===== src/rtl/cp0_pkg.sv =====
// Shared CP0 definitions: register addresses, field layouts, exception codes and
// the packing helpers used by both the CP0 unit and the decode stage.
package cp0_pkg;

    localparam logic [4:0] CP0_ADDR_SR    = 5'd12;
    localparam logic [4:0] CP0_ADDR_CAUSE = 5'd13;
    localparam logic [4:0] CP0_ADDR_EPC   = 5'd14;
    localparam logic [4:0] CP0_ADDR_PRID  = 5'd15;

    localparam int SR_IE_BIT      = 0;
    localparam int SR_EXL_BIT     = 1;
    localparam int SR_IM_LSB      = 10;
    localparam int CAUSE_EXC_LSB  = 2;
    localparam int CAUSE_IP_LSB   = 10;
    localparam int CAUSE_BD_BIT   = 31;

    localparam logic [4:0] EXC_INT  = 5'd0;
    localparam logic [4:0] EXC_ADEL = 5'd4;
    localparam logic [4:0] EXC_ADES = 5'd5;
    localparam logic [4:0] EXC_SYS  = 5'd8;
    localparam logic [4:0] EXC_BP   = 5'd9;
    localparam logic [4:0] EXC_RI   = 5'd10;
    localparam logic [4:0] EXC_OV   = 5'd12;

    localparam logic [31:0] EXC_ENTRY_DEFAULT = 32'h0000_4180;
    localparam logic [31:0] PRID_DEFAULT      = 32'h2024_0001;

    typedef struct packed {
        logic [5:0] im;
        logic       exl;
        logic       ie;
    } cp0_sr_t;

    typedef struct packed {
        logic       bd;
        logic [5:0] ip;
        logic [4:0] exc;
    } cp0_cause_t;

    function automatic logic [31:0] pack_sr(input cp0_sr_t sr);
        logic [31:0] v;
        v = 32'h0;
        v[SR_IM_LSB +: 6] = sr.im;
        v[SR_EXL_BIT]     = sr.exl;
        v[SR_IE_BIT]      = sr.ie;
        return v;
    endfunction

    function automatic logic [31:0] pack_cause(input cp0_cause_t c);
        logic [31:0] v;
        v = 32'h0;
        v[CAUSE_BD_BIT]        = c.bd;
        v[CAUSE_IP_LSB +: 6]   = c.ip;
        v[CAUSE_EXC_LSB +: 5]  = c.exc;
        return v;
    endfunction

endpackage


===== src/rtl/cp0_unit_int_arb.sv =====
// Interrupt/exception request arbitration; interrupts win over synchronous
// exceptions and nothing is requested while EXL is set.
module cp0_int_arb
    import cp0_pkg::*;
(
    input  logic [5:0] hw_int,
    input  cp0_sr_t    sr,
    input  logic [4:0] exc_code,
    output logic       int_req,
    output logic       req,
    output logic [4:0] exc_code_sel
);

    logic exc_req;

    always_comb begin
        int_req      = (|(hw_int & sr.im)) & sr.ie & ~sr.exl;
        exc_req      = (exc_code != 5'd0) & ~sr.exl;
        req          = int_req | exc_req;
        exc_code_sel = int_req ? EXC_INT : exc_code;
    end

endmodule


===== src/rtl/cp0_unit.sv =====
// Coprocessor-0 register file (SR, Cause, EPC, PRId) with exception entry,
// eret handling and mtc0/mfc0 access.
module cp0_unit
    import cp0_pkg::*;
#(
    parameter logic [31:0] EXC_ENTRY = EXC_ENTRY_DEFAULT,
    parameter logic [31:0] PRID_VAL  = PRID_DEFAULT
) (
    input  logic        clk,
    input  logic        reset,
    input  logic        en,
    input  logic [4:0]  cp0_addr,
    input  logic [31:0] cp0_wdata,
    output logic [31:0] cp0_rdata,
    input  logic [31:0] vpc,
    input  logic        bd_in,
    input  logic [4:0]  exc_code,
    input  logic        eret,
    input  logic [5:0]  hw_int,
    output logic        req,
    output logic [31:0] epc_out,
    output logic [31:0] entry_pc
);

    cp0_sr_t     sr_q, sr_d;
    cp0_cause_t  cause_q, cause_d;
    logic [31:0] epc_q, epc_d;

    logic        int_req;
    logic [4:0]  exc_code_sel;
    logic [31:0] victim_pc;
    logic        wr_sr, wr_epc;

    cp0_int_arb u_arb (
        .hw_int       (hw_int),
        .sr           (sr_q),
        .exc_code     (exc_code),
        .int_req      (int_req),
        .req          (req),
        .exc_code_sel (exc_code_sel)
    );

    always_comb begin
        // Exception entry owns the registers this cycle; mtc0 and eret are dropped.
        wr_sr     = en & ~req & (cp0_addr == CP0_ADDR_SR);
        wr_epc    = en & ~req & (cp0_addr == CP0_ADDR_EPC);
        victim_pc = bd_in ? (vpc - 32'd4) : vpc;

        sr_d    = sr_q;
        cause_d = cause_q;
        epc_d   = epc_q;

        cause_d.ip = hw_int;

        if (req) begin
            sr_d.exl    = 1'b1;
            cause_d.bd  = bd_in;
            cause_d.exc = exc_code_sel;
            epc_d       = {victim_pc[31:2], 2'b00};
        end else begin
            if (wr_sr) begin
                sr_d.im  = cp0_wdata[SR_IM_LSB +: 6];
                sr_d.exl = cp0_wdata[SR_EXL_BIT];
                sr_d.ie  = cp0_wdata[SR_IE_BIT];
            end
            // eret wins over the EXL bit of a simultaneous SR write.
            if (eret) begin
                sr_d.exl = 1'b0;
            end
            if (wr_epc) begin
                epc_d = cp0_wdata;
            end
        end
    end

    always_ff @(posedge clk or posedge reset) begin
        if (reset) begin
            sr_q    <= '0;
            cause_q <= '0;
            epc_q   <= '0;
        end else begin
            sr_q    <= sr_d;
            cause_q <= cause_d;
            epc_q   <= epc_d;
        end
    end

    always_comb begin
        case (cp0_addr)
            CP0_ADDR_SR:    cp0_rdata = pack_sr(sr_q);
            CP0_ADDR_CAUSE: cp0_rdata = pack_cause(cause_q);
            CP0_ADDR_EPC:   cp0_rdata = epc_q;
            CP0_ADDR_PRID:  cp0_rdata = PRID_VAL;
            default:        cp0_rdata = 32'h0;
        endcase
    end

    assign epc_out  = epc_q;
    assign entry_pc = EXC_ENTRY;

endmodule


===== config.mk =====
export PLATFORM = asap7
export DESIGN_NAME = cp0_unit
export DESIGN_NICKNAME = d
export VERILOG_FILES = /design/src/rtl/cp0_pkg.sv /design/src/rtl/cp0_unit_int_arb.sv /design/src/rtl/cp0_unit.sv
export SDC_FILE = /design/constraint.sdc
export NUM_CORES = 1
export LEC_CHECK = 0
export ABC_AREA = 1
export CAP_MARGIN = 30
export CORE_ASPECT_RATIO = 0.8
export CORE_UTILIZATION = 48
export CORNER = BC
export CTS_CLUSTER_SIZE = 24
export DETAILED_ROUTE_END_ITERATION = 10
export DONT_BUFFER_PORTS = 1
export HOLD_SLACK_MARGIN = 12.0
export PLACE_DENSITY = 0.7
export SKIP_LAST_GASP = 1
export SLEW_MARGIN = 20
export SYNTH_ARGS = -nofsm -noshare
export SYNTH_HDL_FRONTEND = slang
export SYNTH_SLANG_ARGS = --single-unit

===== constraint.sdc =====
# times in ps, capacitances in fF
create_clock -name clk -period 570 [get_ports clk]
set_clock_uncertainty 10 [all_clocks]
set_input_delay 142.5 -clock clk [delete_from_list [all_inputs] [get_ports clk]]
set_output_delay 142.5 -clock clk [all_outputs]
set_load 0.5 [all_outputs]

==> results.md, run 1 <==
Routing:
- The sum of routed wire length over all layers is 1478 µm.
- The number of optimization iterations in the first detailed-route pass is 2.
- The routed via count is 4558.
- The average wire length per cell after detail routing is 2.243 µm.
- The via count normalized by instance count is 6.917.
- The DRC violation count after routing is 0.
- The number of DRC markers after the initial detailed-route iteration is 96.
- In this run the remaining antenna-violating nets after routing total 0.

Synth:
- The number of different library cells used by synthesis comes to 36.
- The area share of the leading cell type in the synthesized netlist is 29.99%.
- Among all cell types in the netlist, the one instantiated most often is INVx1_ASAP7_75t_R.
- The share of flip-flops with an asynchronous set or reset after synthesis is 100.0%.
- The most common flop cell mapped by yosys is DFFASRHQNx1_ASAP7_75t_R.
- The synthesis warning total is 1.
- The synthesized design spends more area on one cell type than any other, namely DFFASRHQNx1_ASAP7_75t_R.
- The synthesized netlist devotes 4.636% of its cell area to XOR and XNOR gates.
- The synthesized design contains 52 register bits.
- The adder-cell share of the synthesized area is 0%.
- Of the synthesized area, sequential elements account for 29.99%.
- After synthesis, the largest family of logic cells by area is simple AND/OR/NAND/NOR gates.
- Summing every instance area after synthesis gives 65.73 µm².
- Summing the areas of all compound-gate instances in the mapped netlist gives 21.63% of the synthesized area.
- Of the total synthesized cell area, the portion taken by AND, OR, NAND and NOR gates is 30.04%.
- Ranked by total cell area, the synthesized netlist is headed by DFFASRHQNx1_ASAP7_75t_R, OAI21x1_ASAP7_75t_R, NAND2x1_ASAP7_75t_R, NOR2x1_ASAP7_75t_R, INVx1_ASAP7_75t_R.
- Synthesis handed over a netlist of 539 instances.
- The commonest cells after synthesis are INVx1_ASAP7_75t_R, NAND2x1_ASAP7_75t_R, NOR2x1_ASAP7_75t_R.
- In this run the mean area of a mapped cell was 0.1219 µm².

Worst setup path:
- At the worst endpoint, the required time is 418 ps.
- The critical path is of the in2out type.
- In this run the critical register-to-register path is launched from sr_q[6].
- The worst setup path is launched from an input pin.
- The cell class contributing the biggest share of worst-path delay is compound AO/OA/AOI/OAI gates.
- The largest individual stage delay along the critical path comes from the cell NAND2x2_ASAP7_75t_R.
- Counting stages on the worst path, the most repeated cell is OAI21x1_ASAP7_75t_R.
- Across all register-to-register paths, the minimum setup slack is 247 ps.
- For the worst setup path, the data arrival time is 256 ps.
- The worst setup path is captured at an output port.
- The endpoint identified for the worst register-to-register timing path is epc_out[15].
- The number of cells on the worst reg-to-reg path is 8.
- In this run the worst path has a maximum fanout of 19.
- Traced cell by cell, the critical path runs through AOI22x1 -> OAI21x1 -> OAI21x1 -> NAND2x2.
- For this run, the slowest stage of the critical path takes 44 ps.
- The number of buffers and inverters on the critical path is 0.

Clock network:
- The total number of H-tree levels is 2.
- The TritonCTS clock tree is done.
- At the later pin of the worst-skew pair, clock insertion delay measures 46 ps.
- After clock tree synthesis, the setup repair step added 0 buffers.
- The number of sinks on the clock net is 52.
- No sink is reached through more buffers than the 2 on the longest clock path.
- The master cell of the clock root buffer is BUFx4_ASAP7_75t_R.
- In this run, post-CTS hold repair placed 0 buffers.
- The number of clock buffers inserted by TritonCTS is 5.
- The clock-pin transition on the worst setup and hold timing paths is 23 ps.
- Post-CTS repair changed the size of 0 cells.

Layout:
- Compared with the post-synthesis result, the final layout area differs by 3.726%.
- The post-route cell area is 68.18 µm².
- The final net count is 667.
- The core utilization of the finished layout is 51.06%.
- The number of fill cells in the layout is 764.
- The number of antenna cells inserted is 0.
- The ratio of cells with drive above 1 in the final layout is 14.58%.

Place:
- The standard cell area after detailed placement is 67.27 µm².
- The count of input and output buffers is 0.
- At the end of routability-driven placement, the weighted congestion stood at 0.5678.
- Timing analysis after detailed placement gives a worst setup slack of 159.1 ps.
- The HPWL after detailed placement is 1230 µm.

Die:
- The floorplan step set the die height to 12.47 µm.
- In this run the horizontal extent of the chip is 15.08 µm.
- The core area is 133.5 µm².
- The number of ports placed on the die boundary is 182.
- The initial core utilization is 49.22%.
- The placement row count is 38.
- The die covers 188.0 µm².

Pwr:
- The power density over cell area is 10290 nW/µm².
- The clock share of power is 11.9%.
- The internal power of the cells totals 0.0003820 W.
- The combinational cell fraction of total power is 54.3%.
- The switching power of the nets is 0.0003193 W.
- Registers are responsible for 33.8% of the overall power.
- The power consumption is 0.0007014 W.
- Across the VDD grid, the largest voltage drop is 3082 µV.
- In this run the static leakage power is 33.21 nW.
- The switching part of the total power is 45.53%.

GRT:
- The first global-routing pass estimated 2205 µm of wire.
- The number of global-route vias before repair is 4369.
- Entering global routing, the biggest net connects 53 pins.
- The total overflow left after global routing is 0.
- For this run, the total global-route usage over all layers was measured as 9.532%.

STA:
- The final clock period utilization by the worst path is 71.73%.
- The count of pins over their slew limit is 0.
- The accumulated negative setup slack is 0 ps.
- Across all setup checks in the final design, the least slack found is 161.2 ps.
- At the pin with the least slew margin, the transition time is 176.6 ps.
- Timing would allow up to 2.446 GHz.
- Setup violations remaining at the end of the flow were counted as 0.
- The number of endpoints with negative hold slack in the final report was 0.
- The minimum period implied by the final worst setup slack is 408.8 ps.
- Setup repair after global routing left no endpoint under its margin.
- The relative slew slack is 44.82%.

Status:
- The run finished with clean final reports.

Worst hold path:
- In this run the most critical hold path is launched from epc_out[0].
- Counting instances, the worst hold path has a depth of 1.
- The worst min-delay path category is reg2reg.
- The worst-case hold path end point is epc_out[0].

Flow run:
- The max capacitance violation total is 0.
-- power by group through the flow --
stage / logic [W] / registers, W / clock network (W)
global route: 0.000402 / 0.000240 / 0.0000883
detailed placement: 0.000382 / 0.000242 / 0
global placement: 0.000377 / 0.000241 / 0
floorplan: 0.000372 / 0.000240 / 0
CTS: 0.000383 / 0.000237 / 0.0000845
finish: 0.000381 / 0.000237 / 0.0000832
-- cell families (layout without fill, tap and decap cells) --
kind of cell / Yosys count / after routing
AOI/OAI and AO/OA: 126 / 126
xor gates and xnor gates: 19 / 19
buffers and inverters: 143 / 105
DFF: 52 / 52
other: 2 / 84
and+or+nand+nor: 197 / 197
-- per-layer routing --
| layer | vias to the layer above | share of wire (%) | global-route usage [%] | routed length, µm |
|---|---|---|---|---|
| M6 | 0 | 0 | 0 | 0 |
| M4 | 114 | 17 | 5.328 | 248 |
| M1 | 1680 | - | - | - |
| M2 | 2360 | 33 | 20.42 | 489 |
| M5 | 0 | 10 | 5.158 | 148 |
| M3 | 404 | 40 | 16.60 | 592 |
| M7 | - | 0 | 0 | 0 |
-- final cells by class --
type / instances / area, µm² / share of cell area [%]
multi-input cells: 342 / 37.00 / 54.28
flip-flops and latches: 52 / 19.71 / 28.91
inverters: 93 / 4.316 / 6.330
tie cells: 84 / 3.674 / 5.389
well taps: 76 / 2.216 / 3.251
clock buffers: 6 / 0.7436 / 1.091
repair buffers: 4 / 0.3499 / 0.5133
clock inverters: 2 / 0.1604 / 0.2352
-- placed cells by master, fill, tap and decap left out, types with 2 or more instances in the layout --
master / count
OA21x2_ASAP7_75t_R: 7
AND4x1_ASAP7_75t_R: 5
OAI21x1_ASAP7_75t_R: 51
AO22x1_ASAP7_75t_R: 7
AOI21x1_ASAP7_75t_R: 27
NAND2x1_ASAP7_75t_R: 60
AND3x1_ASAP7_75t_R: 26
TIEHIx1_ASAP7_75t_R: 55
XNOR2x2_ASAP7_75t_R: 3
DFFASRHQNx1_ASAP7_75t_R: 52
NAND3x1_ASAP7_75t_R: 12
AO32x1_ASAP7_75t_R: 7
OR4x1_ASAP7_75t_R: 2
NOR2x1_ASAP7_75t_R: 53
INVx2_ASAP7_75t_R: 6
TIELOx1_ASAP7_75t_R: 29
AO21x1_ASAP7_75t_R: 21
AOI22x1_ASAP7_75t_R: 5
BUFx4_ASAP7_75t_R: 5
XOR2x2_ASAP7_75t_R: 16
BUFx3_ASAP7_75t_R: 4
AND2x2_ASAP7_75t_R: 10
NOR2x2_ASAP7_75t_R: 4
INVx1_ASAP7_75t_R: 84
OR2x2_ASAP7_75t_R: 3
NAND2x2_ASAP7_75t_R: 18
INVx3_ASAP7_75t_R: 3
-- per-stage QoR --
stage                     cells  hold WS [ps]
after global placement      651         28.09
after floorplan             621         26.87
final                       659         29.07
after CTS                   659         28.84
after detailed placement    651         28.47
after global routing        659         29.58
-- worst max-delay path by stage --
stage	startpoint	to	slack (ps)	cells after the start
2_1_floorplan	hw_int[4]	req	169	6
3_3_place_gp	cp0_addr[0]	epc_out[15]	161	8
3_5_place_dp	cp0_addr[0]	epc_out[15]	159	8
4_1_cts	hw_int[4]	req	163	4
5_1_grt	hw_int[4]	req	157	4
6_report	hw_int[4]	req	161	4
-- worst register-to-register path, stage delays in order, from the launching register on --
cell,delay (ps)
DFFASRHQNx1_ASAP7_75t_R,45
INVx2_ASAP7_75t_R,10
AOI22x1_ASAP7_75t_R,19
OAI21x1_ASAP7_75t_R,13
OAI21x1_ASAP7_75t_R,32
NAND2x2_ASAP7_75t_R,48
NOR2x2_ASAP7_75t_R,95
NAND2x1_ASAP7_75t_R,26
NAND2x1_ASAP7_75t_R,15
-- flip-flops by register name (all words and copies together) (netlist names) --
register  cells
sr_q          8
epc_out      32
cause_q      12
Power figures use the tool's default switching activity.
==> inputs of run 2 (changes only) <==
clock period = 410 ps   (was 570 ps; I/O delays follow)
==> results.md, run 2 (synthesis gave the netlist of run 1 again) <==
STA:
- The actual transition at the worst max-transition pin is 166.5 ps (-10.05 ps).
- The setup violation total in the final timing report was 0 (unchanged).
- The post-route worst hold slack was 28.52 ps (-0.5531 ps).
- The accumulated negative setup slack is 0 ps (unchanged).
- The relative slew slack is 47.96% (+3.1 points).
- The top achievable clock speed is 3.102 GHz.
- The worst setup slack after layout is 87.58 ps (-73.59 ps).
- The number of endpoints with negative hold slack in the final report is 0 (unchanged).
- The final clock period utilization by the worst path is 78.64%.
- The count of pins over their slew limit is 0 (unchanged).
- After layout, the minimum clock period comes to 322.4 ps.
- Setup repair after global routing left no endpoint under its margin.

Clock network:
- The worst-skew pair later-pin latency was 45 ps (about the same).
- The post-cts gate resize count is 0 (unchanged).
- The number of clock buffers inserted by TritonCTS was 5 (unchanged).
- CTS placed an instance of BUFx4_ASAP7_75t_R at the clock tree root.
- The post-cts hold buffer count is 0 (unchanged).
- The number of sinks on the clock net is 52 (unchanged).
- The setup fix buffers added after clock tree synthesis is 0 (unchanged).
- The clock-pin transition on the worst setup and hold timing paths came to 22 ps (about the same).
- The total number of H-tree levels is 2 (unchanged).
- TritonCTS built the clock tree.
- The number of buffers on the longest clock path is 2 (unchanged).

Routing:
- The routed via count is 4604 (+1.0%).
- The via count normalized by instance count came to 6.965 (+0.70%).
- The number of nets with antenna violations after routing came to 0 (unchanged).
- The number of optimization iterations in the first detailed-route pass came to 3 (+1).
- The average wire length per cell after detail routing is 2.262 µm (+0.84%).
- The number of DRC markers after the initial detailed-route iteration was 117 (+22%).
- The DRC violation count after routing is 0 (unchanged).
- The sum of routed wire length over all layers was 1495 µm (+1.2%).

Worst setup path:
- The critical path goes through INVx2 -> AND4x1 -> AO22x1 -> AO21x1.
- The data arrival time of the worst path is 210 ps (-46 ps).
- The highest net fanout along the worst path is 24 (+5).
- The worst setup path is captured at an output port.
- The required time of the critical path is 298 ps (-120 ps).
- The largest stage delay on the critical path came to 45 ps (about the same).
- The cell with the largest stage delay on the worst path is AND4x1_ASAP7_75t_R.
- The nature of the critical path startpoint is an input pin.
- The critical path is of the in2out type.

Layout:
- The number of flip-flops in the largest register is 32 (unchanged).
- The most common cell after layout, fill and taps aside is INVx1_ASAP7_75t_R.
- In the layout the commonest cells are INVx1_ASAP7_75t_R, NAND2x1_ASAP7_75t_R, TIEHIx1_ASAP7_75t_R, NOR2x1_ASAP7_75t_R, DFFASRHQNx1_ASAP7_75t_R.
- The ratio of cells with drive above 1 in the final layout came to 14.87% (+0.29 points).
- The final net count is 669 (+0.30%).
- The number of antenna cells inserted was 0 (unchanged).
- The core utilization of the finished layout came to 51.30% (+0.24 points).
- The area overhead of the layout relative to synthesis is 4.214%.

Pwr:
- The leakage power total is 33.49 nW (+0.85%).
- The power density over cell area is 14150 nW/µm² (+38%).
- The power consumption was 0.0009691 W (+38%).
- The worst ir drop on vdd was 4356 µV (+41%).

Status:
- The flow ran to the end, and the final reports show no timing, DRC or antenna violations.

GRT:
- The global-route usage over all layers was 9.574% (+0.041 points).
- The global-route wire length before repair was 2244 µm (+1.8%).
- The final global-route overflow total came to 0 (unchanged).
- The number of global-route vias before repair was 4473 (+2.4%).
- The maximum number of pins on one net before global-route repair is 29 (-45%).

Worst hold path:
- The worst min-delay path category is reg2reg.

Place:
- The count of input and output buffers is 0 (unchanged).
- The HPWL after detailed placement is 1255 µm (+2.0%).
- The final weighted congestion of routability-driven global placement is 0.5986 (+5.4%).
- The worst setup timing slack at the placement stage is 77.88 ps (-81.27 ps).

Flow run:
- The max capacitance violation total came to 0 (unchanged).

Die:
- The initial core utilization came to 49.22% (unchanged).
- The height of the die is 12.47 µm (unchanged).
- The core area is 133.5 µm² (unchanged).
- The chip width is 15.08 µm (unchanged).
- The number of ports placed on the die boundary is 182 (unchanged).
- The die outline area is 188.0 µm² (unchanged).
- The placement row count is 38 (unchanged).
==> run 2: layout make-up <==
cell class                      count  area, µm²
Clock buffer                        7     0.8602
Clock inverter                      1    0.07290
Fill cell                         750      65.03
Inverter                           93      4.316
Multi-Input combinational cell    342      37.00
Sequential cell                    52      19.71
Tap cell                           76      2.216
Tie cell                           84      3.674
Timing Repair Buffer                6     0.6415
==> run 2: worst paths after layout <==
path	start	depth (start not counted)	slack [ps]	to
min in group asynchronous	reset	1	69	sr_q[0]
hold / removal	epc_out[1]	1	29	epc_out[1]
hold reg to reg	epc_out[1]	1	29	epc_out[1]
setup / recovery	cp0_addr[0]	4	88	cp0_rdata[14]
max in group asynchronous	reset	2	243	epc_out[24]
setup reg to reg	sr_q[7]	9	149	epc_out[19]
==> run 2: layer usage <==
metal / vias to the layer above / global-route usage (%) / wire length, µm
M7: - / 0 / 0
M6: 0 / 0 / 0
M5: 0 / 4.819 / 140
M4: 115 / 4.972 / 213
M3: 376 / 17.32 / 627
M2: 2429 / 20.38 / 513
M1: 1684 / - / -
==> run 2: power by group <==
group | leakage (nW) | internal (W) | switching, W | total, W
clock network | 0.734 | 0.0000527 | 0.0000630 | 0.000116
logic | 26.7 | 0.000178 | 0.000346 | 0.000523
registers | 6.07 | 0.000300 | 0.0000304 | 0.000330
total | 33.5 | 0.000530 | 0.000439 | 0.000969
==> run 2: worst max-delay path, delay by kind of cell <==
family                 cells  cell delay (ps)
and+or+nand+nor            1               45
AOI/OAI and AO/OA          2               35
buffers and inverters      1               24
==> run 2: through the flow <==
| stage | cell area, µm² | cells |
|---|---|---|
| floorplan | 69.31 | 621 |
| global placement | 67.56 | 653 |
| detailed placement | 67.56 | 653 |
| CTS | 68.50 | 661 |
| global route | 68.50 | 661 |
| finish | 68.50 | 661 |
==> inputs of run 3 (changes only) <==
PLACE_DENSITY = 0.73   (was 0.7)
clock period = 295 ps   (was 410 ps; I/O delays follow)
==> results.md, run 3 (synthesis gave the netlist of run 1 again) <==
Layout:
- The top cell types in the final layout, fill and taps aside, are INVx1_ASAP7_75t_R, NAND2x1_ASAP7_75t_R, TIEHIx1_ASAP7_75t_R, NOR2x1_ASAP7_75t_R, DFFASRHQNx1_ASAP7_75t_R.
- Relative to the synthesized area, the layout overhead comes to 5.789%.
- The number of antenna cells inserted is 0 (unchanged).
- The core utilization of the finished layout is 52.07% (+0.78 points).
- The final cell count without fillers was 672 (+1.7%).
- The ratio of cells with drive above 1 in the final layout is 16.44% (+1.6 points).
- The final net count was 680 (+1.6%).
- The number of flip-flops in the largest register is 32 (unchanged).
- The most common cell after layout, fill and taps aside is INVx1_ASAP7_75t_R.

Worst setup path:
- The register-to-register path setup slack came to 52 ps (-96 ps).
- The highest net fanout along the worst path came to 11 (-54%).
- The capture point of the critical path is req.
- The worst setup path startpoint is sr_q[1].
- The nature of the critical path startpoint is a flip-flop.
- The startpoint identified for the worst register-to-register timing path is sr_q[7].
- The depth of the most critical reg-to-reg path was 9 (unchanged).
- The required time of the critical path was 211 ps (-86 ps).
- The end of the worst register-to-register path is epc_out[13].
- The worst setup path is of the reg2out kind.
- The data arrival time of the worst path is 177 ps (-33 ps).
- The worst setup path is captured at an output port.

Status:
- The flow ran to the end, and the final reports show no timing, DRC or antenna violations.

GRT:
- The maximum number of pins on one net before global-route repair is 53 (+83%).
- The number of global-route vias before repair came to 4484 (+0.25%).
- The final global-route overflow total came to 0 (unchanged).
- The global-route usage over all layers is 9.697% (+0.12 points).
- The global-route wire length before repair is 2262 µm (+0.80%).

STA:
- Setup repair after global routing left no endpoint under its margin.
- Subtracting the final worst setup slack from the clock period gives 260.7 ps.
- The setup violation total in the final timing report is 0 (unchanged).
- The number of endpoints with negative hold slack in the final report is 0 (unchanged).
- Based on the critical path, the design can be clocked at up to 3.836 GHz.
- The relative slew slack is 61.20% (+13 points).
- The count of pins over their slew limit is 0 (unchanged).
- The worst setup slack after layout is 34.29 ps (-53.29 ps).
- The worst path uses 88.38% of the clock period.
- The accumulated negative setup slack is 0 ps (unchanged).
- The actual transition at the worst max-transition pin is 124.2 ps (-42.36 ps).

Clock network:
- The master cell of the clock root buffer is BUFx4_ASAP7_75t_R.
- The clock-pin transition on the worst setup and hold timing paths is 22 ps (about the same).
- The total number of H-tree levels was 2 (unchanged).
- The number of clock buffers inserted by TritonCTS was 5 (unchanged).
- TritonCTS built the clock tree.
- The number of sinks on the clock net was 52 (unchanged).
- The post-cts gate resize count is 0 (unchanged).
- The worst-skew pair later-pin latency came to 45 ps (about the same).
- The setup fix buffers added after clock tree synthesis is 0 (unchanged).
- The number of buffers on the longest clock path is 2 (unchanged).

Die:
- The die outline area is 188.0 µm² (unchanged).
- The placement row count came to 38 (unchanged).
- The initial core utilization is 49.22% (unchanged).
- The core area is 133.5 µm² (unchanged).
- The number of ports placed on the die boundary is 182 (unchanged).
- The chip width is 15.08 µm (unchanged).
- The height of the die came to 12.47 µm (unchanged).

Routing:
- The number of nets with antenna violations after routing is 0 (unchanged).
- The number of DRC markers after the initial detailed-route iteration was 72 (-38%).
- The average wire length per cell after detail routing is 2.253 µm (-0.39%).
- The sum of routed wire length over all layers is 1514 µm (+1.3%).
- The DRC violation count after routing is 0 (unchanged).
- The via count normalized by instance count is 6.920 (-0.65%).
- The number of optimization iterations in the first detailed-route pass is 2 (-1).
- The routed via count is 4650 (+1.0%).

Pwr:
- The power density over cell area came to 19900 nW/µm² (+41%).
- The leakage power total was 34.45 nW (+2.9%).
- The worst ir drop on vdd was 5967 µV (+37%).

Place:
- The count of placed standard cells including taps is 658 (+0.77%).
- The final weighted congestion of routability-driven global placement is 0.5845 (-2.4%).
- The HPWL after detailed placement is 1269 µm (+1.1%).
- The count of input and output buffers is 0 (unchanged).
- The worst setup timing slack at the placement stage came to 28.93 ps (-48.95 ps).

Worst hold path:
- In this run the worst hold path is classified as in2reg.

Flow run:
- The max capacitance violation total came to 0 (unchanged).
[run 3: cell count changes in the layout (fill, tap and decap cells not counted)]
cell                previous run  this run
BUFx12_ASAP7_75t_R             0         2
BUFx2_ASAP7_75t_R              0         6
BUFx3_ASAP7_75t_R              4        10
BUFx8_ASAP7_75t_R              2         1
BUFx6f_ASAP7_75t_R             2         1
INVx3_ASAP7_75t_R              3         2
[run 3: power breakdown]
part | leakage, nW | internal [W] | switching [W]
Combinational | 27.4 | 0.000249 | 0.000487
Sequential | 6.07 | 0.000417 | 0.0000424
Clock | 0.989 | 0.000102 | 0.0000865
[run 3: metrics by stage]
stage | cell area [µm²] | power (W) | hold slack, ps
2_1_floorplan | 69.31 | 0.001183 | 26.87
4_1_cts | 69.53 | 0.001390 | 14.21
3_3_place_gp | 67.94 | 0.001193 | 28.28
3_5_place_dp | 67.94 | 0.001205 | 28.36
5_1_grt | 69.53 | 0.001441 | 12.06
6_report | 69.53 | 0.001384 | 14.92
[run 3: metal layers]
metal  routed length [µm]  global-route usage, %  vias up  share of wire, %
M7                      0                      0        -                 0
M1                      -                      -     1706                 -
M6                      0                      0        0                 0
M2                    510                  20.86     2443                34
M5                    138                  4.729        0               9.1
M3                    634                  17.35      388                42
M4                    231                  5.202      113                15
[run 3: how the worst min path moves through the flow]
| stage | from | cells after the start | slack (ps) | endpoint |
|---|---|---|---|---|
| 6_report | hw_int[0] | 1 | 15 | cause_q[5] |
| 5_1_grt | hw_int[0] | 1 | 12 | cause_q[5] |
| 4_1_cts | hw_int[4] | 1 | 14 | cause_q[9] |
| 3_5_place_dp | epc_out[0] | 1 | 28 | epc_out[0] |
| 3_3_place_gp | epc_out[0] | 1 | 28 | epc_out[0] |
| 2_1_floorplan | epc_out[1] | 1 | 27 | epc_out[1] |
[run 3: worst max-delay path, stage by stage (launching register included)]
cell and delay [ps]:
DFFASRHQNx1_ASAP7_75t_R 45, INVx1_ASAP7_75t_R 18, AO21x2_ASAP7_75t_R 32, NAND2x2_ASAP7_75t_R 31
[run 3: repair_timing]
action | in CTS | in global routing
endpoints found under the setup margin | 0 | 0
hold buffers | 6 | 0
hold endpoints to repair | 6 | 0
[run 3: area by class of cell]
class,count,area [µm²]
Clock buffer,8,1.152
Inverter,93,4.316
Tap cell,76,2.216
Timing Repair Buffer,17,1.458
Fill cell,762,63.99
Multi-Input combinational cell,342,37.00
Tie cell,84,3.674
Sequential cell,52,19.71
